### src/rtl/hvac_zone_ctrl.sv
// hvac_zone_ctrl: multi-zone heat/cool controller. Each zone runs its own
// IDLE/HEATING/COOLING/LOCKOUT machine on signed fixed-point temperatures
// (4 fractional bits), with hysteresis, minimum-run and lockout timers,
// a global mode select and sticky over/under-limit faults.
module hvac_zone_ctrl #(
    parameter int ZONES   = 4,
    parameter int TW      = 12,
    parameter int HYST    = 8,
    parameter int MIN_RUN = 6,
    parameter int LOCKOUT = 10,
    parameter logic signed [TW-1:0] TMAX = 12'sd1280,
    parameter logic signed [TW-1:0] TMIN = -12'sd160
) (
    input  logic                  clock,
    input  logic                  reset,
    input  logic [1:0]            mode,
    input  logic                  temp_valid,
    input  logic [ZONES*TW-1:0]   temp,
    input  logic [ZONES*TW-1:0]   setpoint,
    input  logic                  fault_clr,
    output logic [ZONES-1:0]      heat,
    output logic [ZONES-1:0]      cool,
    output logic [2*ZONES-1:0]    zone_state,
    output logic [ZONES-1:0]      fault
);

    typedef enum logic [1:0] {
        ST_IDLE = 2'b00,
        ST_HEAT = 2'b01,
        ST_COOL = 2'b10,
        ST_LOCK = 2'b11
    } state_t;

    // One timer serves both the run and lockout phases, so it must reach
    // the larger of the two terminal counts.
    localparam int CNT_MAX = (MIN_RUN > LOCKOUT) ? MIN_RUN : LOCKOUT;
    localparam int CW      = $clog2(CNT_MAX + 1);

    localparam logic [CW-1:0]        RUN_LAST  = CW'(MIN_RUN - 1);
    localparam logic [CW-1:0]        LOCK_LAST = CW'(LOCKOUT - 1);
    localparam logic signed [TW:0]   HYST_POS  = (TW+1)'(HYST);
    localparam logic signed [TW:0]   HYST_NEG  = -HYST_POS;
    localparam logic signed [TW:0]   ERR_ZERO  = '0;

    // mode[0] enables heating (01/11), mode[1] enables cooling (10/11).
    logic heat_en;
    logic cool_en;
    assign heat_en = mode[0];
    assign cool_en = mode[1];

    for (genvar z = 0; z < ZONES; z++) begin : g_zone
        state_t                 state_q;
        state_t                 state_d;
        logic [CW-1:0]          tcnt_q;
        logic [CW-1:0]          tcnt_d;
        logic                   fault_q;
        logic                   fault_d;
        logic signed [TW-1:0]   t;
        logic signed [TW-1:0]   s;
        logic signed [TW:0]     err;
        logic                   over;
        logic                   under;
        logic                   viol;
        logic                   blocked;

        assign t   = temp[z*TW +: TW];
        assign s   = setpoint[z*TW +: TW];
        // One extra bit so the difference of two full-range values cannot wrap.
        assign err = {t[TW-1], t} - {s[TW-1], s};

        assign over    = (t > TMAX);
        assign under   = (t < TMIN);
        assign viol    = over | under;
        // A violation seen on this very tick also prevents starting a run.
        assign blocked = fault_q | viol;

        // Next-state, timer and sticky-fault logic; everything moves only on a tick.
        always_comb begin
            state_d = state_q;
            tcnt_d  = tcnt_q;
            fault_d = fault_q;
            if (fault_clr) begin
                fault_d = 1'b0;
            end
            if (temp_valid) begin
                if (viol) begin
                    fault_d = 1'b1;
                end
                case (state_q)
                    ST_IDLE: begin
                        tcnt_d = '0;
                        if (heat_en && (err < HYST_NEG) && !blocked) begin
                            state_d = ST_HEAT;
                        end else if (cool_en && (err > HYST_POS) && !blocked) begin
                            state_d = ST_COOL;
                        end
                    end
                    ST_HEAT: begin
                        if (!heat_en || over) begin
                            state_d = ST_LOCK;
                            tcnt_d  = '0;
                        end else if ((err >= ERR_ZERO) && (tcnt_q >= RUN_LAST)) begin
                            state_d = ST_LOCK;
                            tcnt_d  = '0;
                        end else begin
                            tcnt_d = tcnt_q + 1'b1;
                        end
                    end
                    ST_COOL: begin
                        if (!cool_en || under) begin
                            state_d = ST_LOCK;
                            tcnt_d  = '0;
                        end else if ((err <= ERR_ZERO) && (tcnt_q >= RUN_LAST)) begin
                            state_d = ST_LOCK;
                            tcnt_d  = '0;
                        end else begin
                            tcnt_d = tcnt_q + 1'b1;
                        end
                    end
                    default: begin
                        // Lockout ignores mode: it always runs its full length.
                        if (tcnt_q == LOCK_LAST) begin
                            state_d = ST_IDLE;
                            tcnt_d  = '0;
                        end else begin
                            tcnt_d = tcnt_q + 1'b1;
                        end
                    end
                endcase
            end
        end

        // Zone state, timer and fault registers with asynchronous clear.
        always_ff @(posedge clock or posedge reset) begin
            if (reset) begin
                state_q <= ST_IDLE;
                tcnt_q  <= '0;
                fault_q <= 1'b0;
            end else begin
                state_q <= state_d;
                tcnt_q  <= tcnt_d;
                fault_q <= fault_d;
            end
        end

        // Drives decode straight from the state register: glitch-free and
        // heat/cool mutually exclusive by construction.
        assign heat[z]             = (state_q == ST_HEAT);
        assign cool[z]             = (state_q == ST_COOL);
        assign zone_state[2*z +: 2] = state_q;
        assign fault[z]            = fault_q;
    end

endmodule

### config.mk
export PLATFORM = asap7
export DESIGN_NAME = hvac_zone_ctrl
export DESIGN_NICKNAME = d
export VERILOG_FILES = /design/src/rtl/hvac_zone_ctrl.sv
export SDC_FILE = /design/constraint.sdc
export NUM_CORES = 1
export LEC_CHECK = 0
export ABC_CLOCK_PERIOD_IN_PS = 1158
export BUFFER_PORTS_ARGS = -buffer_cell BUFx2_ASAP7_75t_R
export CAP_MARGIN = 40
export CORE_MARGIN = 1.2
export CORE_UTILIZATION = 35
export CORNER = TC
export CTS_CLUSTER_DIAMETER = 30
export DETAILED_ROUTE_END_ITERATION = 16
export PLACE_DENSITY_LB_ADDON = 0.08
export SYNTH_ARGS = -nofsm -noshare
export SYNTH_HDL_FRONTEND = slang
export SYNTH_SLANG_ARGS = --single-unit
### constraint.sdc
# times in ps, capacitances in fF
create_clock -name clock -period 1158 [get_ports clock]
set_input_delay 347.4 -clock clock [delete_from_list [all_inputs] [get_ports clock]]
set_output_delay 347.4 -clock clock [all_outputs]
set_load 1 [all_outputs]
==> results of run 1 <==
==> cell type report <==
cell class	count	area, sq um	area share [%]
multi-input cells	550	63.1	68.3
flip-flops and latches	28	10.6	11.5
repair buffers	123	9.17	9.92
inverters	107	4.71	5.10
well taps	110	3.21	3.47
tie cells	28	1.22	1.33
clock buffers	3	0.306	0.331
clock inverters	1	0.0729	0.0789
==> metrics by stage <==
| stage | power, uW | util (%) |
|---|---|---|
| 2_1_floorplan | 181 | - |
| 3_5_place_dp | 209 | 40.8 |
| 6_report | 222 | 41.2 |
| 4_1_cts | 223 | 41.0 |
| 5_1_grt | 233 | 41.2 |
| 3_3_place_gp | 208 | 40.8 |
==> logic make-up (layout without fill, tap and decap cells) <==
family | Yosys count | in the layout | share of synthesized area [%]
xor+xnor | 78 | 78 | 15.6
other cells | 1 | 28 | 0.0544
flops | 28 | 28 | 13.2
compound gates | 206 | 206 | 30.0
buf+inv | 133 | 234 | 8.33
fa+ha+maj | 26 | 26 | 4.60
simple gates | 240 | 240 | 28.2
==> worst register-to-register path, delay by kind of cell (launching register included) <==
kind               cells  stage delay (ps)
and+or+nand+nor        3               85
AOI/OAI and AO/OA      5              154
DFF                    1               85
==> flip-flops by register name (all words and copies together) (netlist names) <==
register and count:
g_zone.fault_q 4, g_zone.state_q 8, g_zone.tcnt_q 16
==> routing by layer <==
metal | vias to the layer above | global-route usage, % | part of all wire (%)
M5 | 0 | 1.66 | 4.6
M1 | 2749 | - | -
M6 | 0 | 0 | 0
M2 | 3571 | 15.4 | 41
M7 | - | 0 | 0
M4 | 75 | 1.45 | 6.9
M3 | 284 | 13.8 | 48
==> final timing paths <==
path / start / to / slack, ps
max: temp[27] / g_zone[2].state_q[0] / 348
min: g_zone[1].fault_q / g_zone[1].fault_q / 60
max reg2reg: g_zone[3].tcnt_q[1] / g_zone[3].state_q[1] / 833
min reg2reg: g_zone[1].fault_q / g_zone[1].fault_q / 60
max in group asynchronous: reset / g_zone[2].tcnt_q[1] / 777
min in group asynchronous: reset / g_zone[3].state_q[1] / 296
==> report_power, final <==
part | switching [uW] | internal, uW | leakage, uW | total (uW)
Clock | 8.80 | 5.11 | 0.000435 | 13.9
Combinational | 71.0 | 80.1 | 0.0598 | 151
Sequential | 19.1 | 37.9 | 0.00458 | 56.9
==> layout by cell type, fill, tap and decap left out, types with 2 or more instances in the layout <==
cell	count
OR4x1	19
OA22x2	3
AND3x1	35
NOR2x1	28
OAI22x1	5
AOI21x1	9
MAJx2	22
OA21x2	28
AO22x1	4
NAND3x1	5
AO21x1	78
OA31x2	5
XNOR2x2	48
AOI221x1	5
OAI21x1	15
AO31x2	5
AND4x1	16
AO221x1	11
FAx1	4
INVx1	105
AO21x2	2
OR2x2	14
AOI211x1	6
XOR2x2	29
OR5x1	15
BUFx4	3
AND5x1	9
AO32x1	2
BUFx2	121
TIEHIx1	28
DFFASRHQNx1	28
NAND2x1	23
OA211x2	20
AND2x2	50
INVx2	2
OR3x1	24
AOI22x1	6
NOR3x1	2
==> impl_results.md, run 1 <==
- Initial Util: 35.8%
- Post_cts resized: 0
- Dominant cells by area after synthesis: DFFASRHQNx1, XNOR2x2, AO21x1
- Pin count of the biggest net entering global routing: 29
- H-Tree Depth: 1
- Dpl hpwl: 1510 um
- Cell chain of the critical path: BUFx2, XNOR2x2, AND2x2, OA211x2, AO22x1, AO21x1, MAJx2, FAx1, OA21x2, OA21x2, AND4x1, AND5x1, AO21x1, OA211x2, OA22x2
- Layout area overhead: 14.8%
- Number of port buffers: approximately 120
- Count of final hold-check violations: 0
- Final WS setup: between 300 and 400 ps
- Area of the core: around 220 sq um
- WL final: around 1800 um
- Placer congestion estimate: about 0.54
- DP Worst Slack: 292 ps
- Layout Nets: 947
- Synthesized cell area: just over 80 sq um
- Drt wl/cell: approximately 1.8 um
- Skew-Pair Late Insertion Delay: roughly 56 ps
- Routed M4 length: 121 um
- RSZ-0062 raised after global routing: no
- Design area: between 90 and 100 sq um
- Vias: roughly 6700
- # setup viols final: 0
- Hold path depth: 1
- Hold Slack: about 60 ps
- Clock Path Buffers: 2
- TritonRoute pass-1 iters: 4
- Clock slew at reported path FFs: slightly above 30 ps
- Final period utilization: between 60 and 70%
- Finished Layout Cells: 950
- Wire length on M2: between 700 and 800 um
- Fmax achieved: between 1000 and 1500 MHz
- Detail Route Antenna Nets: 0
- Maximum VDD drop: about 0.00086 V
- Yosys cell types: between 40 and 50
- CP bufs+invs: 1
- Dpl cell area: approximately 92 sq um
- Max_slew headroom: around 43%
- Post-synth top cells: INVx1, AO21x1, AND2x2
- Vias in the first global route: roughly 6500
- Slew @ Worst Pin: ~180 ps
- Worst reg-to-reg path cell count: 8
- Final critical-path required period: just over 800 ps
- Max_cap viols: 0
- Status: finished clean
- Share of cells above drive strength 1: a little over two fifths
- CTS Buf Count: 3
- Via/cell ratio: between 7 and 8
- CTS root buf: BUFx4
- Wire length on M3: 837 um
- Worst-path maximum fanout: 7
- Critical Path AT: 851 ps
- Die Footprint: about 300 sq um
- Clk sinks: 28
- Seq/Total Area, Yosys: 13.2%
- Setup tns final: 0 ps
- Hold Path Class: flip-flop to flip-flop
- Global-route wire length before repair: between 2000 and 3000 um
- DR iter-0 viols: roughly 180
- Slowest stage delay, CP: around 47 ps
- Filler cell count: about 1300
- Critical Path Source Type: primary input
- P_leak: ~0.065 uW
- # rows: 55
- Synth async-reset ratio: 100%
- Die H: ~18 um
- Top cell family by delay on the critical path: compound AO/OA/AOI/OAI gates
- YS warnings: 1
- Final Slew Violations: 0
- Ys flop type: DFFASRHQNx1
- # DRC: 0
- CP endpoint kind: flip-flop
- Post-synth top area cell: DFFASRHQNx1
- Synth Area per Inst: between 0.1 and 0.15 sq um
- # hold bufs at CTS: 0
- CP Data Required Time: around 1200 ps
- Post-CTS setup buffers: 0
- Final Skew: between 3 and 4 ps
- Die width: 17.6 um
- Crit Path Category: primary input to flip-flop
- Crit path depth: 15
- Area share of the largest cell type after synthesis: between 10% and 20%
- Io pins: ~120
- Slowest CP cell: AND5x1
- Placed Cells: 944
- Power Dens Cells: roughly 2400 nW/um^2
- Antenna diodes: 0
- Tot GR Track Use: 6.69%
- CTS tree: done
- Most common cell in the netlist: INVx1
- Mapped Cells: 712
- Gr ovfl total: 0
- Yosys reg bits: 28
(Power assumes the default switching activity.)
==> run 2, diff against run 1 <==
- ABC_CLOCK_PERIOD_IN_PS: 1158 -> 843
- clock period: 1158 -> 843 ps (I/O delays scaled with it)
==> impl_results.md, run 2 (synthesized netlist as in run 1, its figures left out) <==
- CTS Buf Count: 3 (unchanged)
- Filler cell count: 1259 (-0.55%)
- Die H: 17.6 um (unchanged)
- Total Power: 305 uW (+37%)
- FF+latch area: 10.6 sq um (unchanged)
- Initial Util: 35.8% (unchanged)
- Critical Path Source Type: primary input
- Wire length on M2: 730 um (+1.8%)
- Die width: 17.6 um (unchanged)
- Slowest stage delay, CP: 50 ps (+3 ps)
- DR iter-0 viols: 185 (+5.1%)
- Setup tns final: 0 ps (unchanged)
- Max_cap viols: 0 (unchanged)
- Placer congestion estimate: 0.542 (+0.37%)
- # rows: 55 (unchanged)
- Skew-Pair Late Insertion Delay: 56 ps (about the same)
- GRT Max-Usage Layer: M2
- Power Dens Cells: 3300 nW/um^2 (+37%)
- Die Footprint: 308 sq um (unchanged)
- Top Registers: g_zone.tcnt_q x16, g_zone.state_q x8, g_zone.fault_q x4
- Pin count of the biggest net entering global routing: 29 (unchanged)
- Hold Slack: 58.8 ps (-1.22 ps)
- Critical Path AT: 758 ps (-93 ps)
- P_leak: 0.0650 uW (+0.16%)
- Worst-path maximum fanout: 7 (unchanged)
- Area occupied by multi-input gates: 63.1 sq um (unchanged)
- CP endpoint kind: flip-flop
- Grt M3 use: 13.7% (-0.17 points)
- H-Tree Depth: 1 (unchanged)
- Layout area overhead: 14.9% (about the same)
- Detail Route Antenna Nets: 0 (unchanged)
- Final Skew: 3.98 ps (-0.0123 ps)
- Antenna diodes: 0 (unchanged)
- Largest register FFs: 16 (unchanged)
- Slowest CP cell: FAx1
- Post_cts resized: 0 (unchanged)
- CP Data Required Time: 884 ps (-315 ps)
- Gr ovfl total: 0 (unchanged)
- Most frequent cells in the layout: BUFx2, INVx1, AO21x1
- CTS root buf: BUFx4
- # DRC: 0 (unchanged)
- Dpl hpwl: 1510 um (about the same)
- Max_slew headroom: 72.5% (+29 points)
- Cell chain of the critical path: BUFx2, XNOR2x2, AND2x2, OA211x2, AO22x1, AO21x1, MAJx2, FAx1, OA21x2, OA21x2, AND4x1, AND5x1, AO21x1, OA211x2, OA22x2
- Fmax achieved: approximately 1400 MHz
- CP bufs+invs: 1 (unchanged)
- Largest Register: g_zone.tcnt_q
- Hold Path Class: flip-flop to flip-flop
- Final Slew Violations: 0 (unchanged)
- Clock slew at reported path FFs: 31 ps (about the same)
- Routing usage on M2: 15.5% (+0.11 points)
- # setup viols final: 0 (unchanged)
- RSZ-0062 raised after global routing: no
- Maximum VDD drop: 0.00115 V (+35%)
- Global-route wire length before repair: 2830 um (-0.39%)
- Status: finished clean
- M4 Use GR: 1.33% (-0.12 points)
- Count of final hold-check violations: 0 (unchanged)
- # hold bufs at CTS: 0 (unchanged)
- Vias in the first global route: 6526 (+0.12%)
- Final period utilization: between 80% and 90%
- Drt wl/cell: 1.85 um (+0.12%)
- Post-CTS setup buffers: 0 (unchanged)
- Share of cells above drive strength 1: 42.6% (+0.068 points)
- Vias: 6743 (+0.96%)
- Wire length on M3: 842 um (+0.60%)
- Final critical-path required period: roughly 720 ps
- Area of the core: 225 sq um (unchanged)
- Commonest non-fill, non-tap cell in the layout: BUFx2
- Clk sinks: 28 (unchanged)
- Number of port buffers: 121 (unchanged)
- Via/cell ratio: 7.09 (+0.85%)
- TritonRoute pass-1 iters: 3 (-1)
- Slew @ Worst Pin: 88.1 ps (-92.9 ps)
- Top cell family by delay on the critical path: compound AO/OA/AOI/OAI gates
- Tot GR Track Use: 6.67% (-0.013 points)
- CTS tree: done
- Io pins: 122 (unchanged)
- Layout Nets: 948 (+0.11%)
- Crit Path Category: primary input to flip-flop
- WL final: 1760 um (+0.23%)
- Clock Path Buffers: 2 (unchanged)
- Routed M4 length: 104 um (-14%)
[run 2: changes by cell type in the layout (fill, tap and decap cells not counted)]
cell   previous run  this run
BUFx3             0         1
[run 2: stage by stage]
stage	std cells	util (%)	setup WS, ps	instance area [sq um]
2_1_floorplan	739	-	106	81.6
3_3_place_gp	945	40.9	77.2	91.8
3_5_place_dp	945	40.9	69.4	91.8
4_1_cts	949	41.0	129	92.1
5_1_grt	951	41.2	114	92.5
6_report	951	41.2	126	92.5
[run 2: area by class of cell]
cell class              instances  area share, %
repair buffers                124           10.0
flip-flops and latches         28           11.5
inverters                     107           5.09
multi-input cells             550           68.2
well taps                     110           3.47
tie cells                      28           1.32
clock inverters                 1         0.0788
clock buffers                   3          0.331
[run 2: routing by layer]
layer	share of wire, %	vias up
M7	0	-
M6	0	0
M5	4.7	0
M4	5.9	76
M3	48	271
M2	41	3644
M1	-	2752
[run 2: power breakdown]
group	switching [uW]	internal, uW
clock	12.1	7.02
combinational	97.0	110
sequential	26.5	52.0
[run 2: path summary, 6_finish.rpt]
path	from	end	slack, ps	cells past startpoint
max in group asynchronous	reset	g_zone[3].tcnt_q[1]	577	4
hold reg to reg	g_zone[1].fault_q	g_zone[1].fault_q	59	1
hold / removal	g_zone[1].fault_q	g_zone[1].fault_q	59	1
setup / recovery	temp[27]	g_zone[2].state_q[0]	126	15
setup reg to reg	g_zone[3].tcnt_q[0]	g_zone[3].state_q[1]	517	8
min in group asynchronous	reset	g_zone[3].state_q[1]	192	2
==> run 3, diff against run 2 <==
- CELL_PAD_IN_SITES_DETAIL_PLACEMENT: unset -> 1
- CELL_PAD_IN_SITES_GLOBAL_PLACEMENT: unset -> 1
- CORE_UTILIZATION: 35 -> 41
==> impl_results.md, run 3 (synthesized netlist as in run 1, its figures left out) <==
- Status: finished clean
- Drt wl/cell: 1.97 um (+6.6%)
- Slew @ Worst Pin: 182 ps (+94.2 ps)
- Slowest CP cell: FAx1
- Layout Nets: 947 (-0.11%)
- Detail Route Antenna Nets: 0 (unchanged)
- Design area: 92.2 sq um (-0.35%)
- Maximum VDD drop: 0.00113 V (-1.9%)
- Fmax achieved: 1380 MHz (-1.2%)
- Wire length on M3: 919 um (+9.1%)
- Final critical-path required period: 726 ps (+8.97 ps)
- Via/cell ratio: 7.26 (+2.3%)
- Die H: 16.4 um (-6.6%)
- Final Skew: 3.33 ps (-0.650 ps)
- Vias in the first global route: 6747 (+3.4%)
- Commonest non-fill, non-tap cell in the layout: BUFx2
- Area of the core: 192 sq um (-15%)
- Top Registers: g_zone.tcnt_q x16, g_zone.state_q x8, g_zone.fault_q x4
- Count of final hold-check violations: 0 (unchanged)
- Crit Path Category: primary input to flip-flop
- Slowest stage delay, CP: 53 ps (+3 ps)
- Post_cts resized: 0 (unchanged)
- Gr ovfl total: 0 (unchanged)
- Die width: 16.4 um (-6.6%)
- Number of port buffers: 121 (unchanged)
- H-Tree Depth: 1 (unchanged)
- Routed M4 length: 109 um (+4.8%)
- Skew-Pair Late Insertion Delay: 56 ps (about the same)
- CP endpoint kind: flip-flop
- DP Worst Slack: 62.9 ps (-6.50 ps)
- Top cell family by delay on the critical path: compound AO/OA/AOI/OAI gates
- CTS tree: done
- P_leak: 0.0649 uW (-0.16%)
- Hold Path Class: flip-flop to flip-flop
- CP Data Required Time: 883 ps (about the same)
- Hold Slack: 61.7 ps (+2.87 ps)
- CP bufs+invs: 1 (unchanged)
- Initial Util: 41.9% (+6.1 points)
- Pin count of the biggest net entering global routing: 29 (unchanged)
- Critical Path Source Type: primary input
- # DRC: 0 (unchanged)
- Filler cell count: 1427 (+13%)
- M4 Use GR: 1.66% (+0.33 points)
- Cell chain of the critical path: BUFx2, XNOR2x2, AND2x2, OA211x2, AO22x1, AO21x1, MAJx2, FAx1, OA21x2, OA21x2, AND4x1, AND5x1, AO21x1, OA211x2, OA22x2
- Dpl cell area: 91.4 sq um (-0.35%)
- Largest Register: g_zone.tcnt_q
- TritonRoute pass-1 iters: 3 (unchanged)
- DR iter-0 viols: 134 (-28%)
- Share of cells above drive strength 1: 42.5% (-0.068 points)
- Layout area overhead: 14.5%
- # rows: 51 (-7.3%)
- Wire length on M2: 743 um (+1.8%)
- Die Footprint: 269 sq um (-13%)
- Dpl hpwl: 1600 um (+6.5%)
- Final WS setup: 117 ps (-8.97 ps)
- Tot GR Track Use: 8.07% (+1.4 points)
- Worst-path maximum fanout: 7 (unchanged)
- Clock Path Buffers: 2 (unchanged)
- Clock slew at reported path FFs: 31 ps (about the same)
- Antenna diodes: 0 (unchanged)
- RSZ-0062 raised after global routing: no
- Grt M3 use: 17.3% (+3.6 points)
- Vias: 6835 (+1.4%)
- CTS Buf Count: 3 (unchanged)
- Clk sinks: 28 (unchanged)
- Max_slew headroom: 43.0% (-29 points)
- Routing usage on M2: 17.9% (+2.5 points)
- # setup viols final: 0 (unchanged)
- Most frequent cells in the layout: BUFx2, INVx1, AO21x1
- GRT Max-Usage Layer: M2
- Max_cap viols: 0 (unchanged)
- Critical Path AT: 767 ps (+9 ps)
- Placer congestion estimate: 0.568 (+4.7%)
- Total Power: 307 uW (+0.82%)
- WL final: 1860 um (+5.6%)
- CTS root buf: BUFx4
- Global-route wire length before repair: 2990 um (+5.6%)
- Power Dens Cells: 3340 nW/um^2 (+1.2%)
- Post-CTS setup buffers: 0 (unchanged)
- Setup tns final: 0 ps (unchanged)
- Largest register FFs: 16 (unchanged)
- Final period utilization: 86.1% (+1.1 points)
- Final Slew Violations: 0 (unchanged)
- # hold bufs at CTS: 0 (unchanged)
- Io pins: 122 (unchanged)
[run 3: routing by layer]
layer  part of all wire, %  vias to the layer above
M7                       0                        -
M6                       0                        0
M5                     4.7                        0
M4                     5.9                       78
M3                      49                      270
M2                      40                     3738
M1                       -                     2749
[run 3: area by class of cell]
cell class | count | area [sq um] | share of cell area [%]
flip-flops and latches | 28 | 10.6 | 11.5
tie cells | 28 | 1.22 | 1.33
clock buffers | 3 | 0.306 | 0.332
well taps | 102 | 2.97 | 3.23
inverters | 107 | 4.71 | 5.11
repair buffers | 123 | 9.17 | 9.95
clock inverters | 1 | 0.0729 | 0.0791
multi-input cells | 550 | 63.1 | 68.5
[run 3: worst reg2reg max path, stage delays in order (launching register included)]
cell	delay [ps]
DFFASRHQNx1	87
AO21x1	29
AND2x2	24
NOR2x1	11
OR5x1	50
OA211x2	38
OA21x2	23
OA211x2	39
OA22x2	26
[run 3: power breakdown]
| group | internal [uW] | switching, uW |
|---|---|---|
| combinational | 110 | 99.3 |
| sequential | 52.0 | 26.3 |
| clock | 7.04 | 12.6 |
| total | 169 | 138 |
[run 3: final timing paths]
kind                                startpoint  slack (ps)  cells past startpoint                   end
hold reg to reg              g_zone[1].fault_q          62                      1     g_zone[1].fault_q
max in group asynchronous                reset         580                      4  g_zone[2].state_q[0]
min in group asynchronous                reset         190                      2   g_zone[0].tcnt_q[2]
hold / removal               g_zone[1].fault_q          62                      1     g_zone[1].fault_q
setup reg to reg           g_zone[3].tcnt_q[1]         517                      8  g_zone[3].state_q[1]
setup / recovery                      temp[27]         117                     15  g_zone[2].state_q[0]
[run 3: through the flow]
stage / std cells / utilization (%)
after floorplan: 739 / -
after global placement: 936 / 47.7
after detailed placement: 936 / 47.7
after CTS: 940 / 47.9
after global routing: 942 / 48.0
final: 942 / 48.0
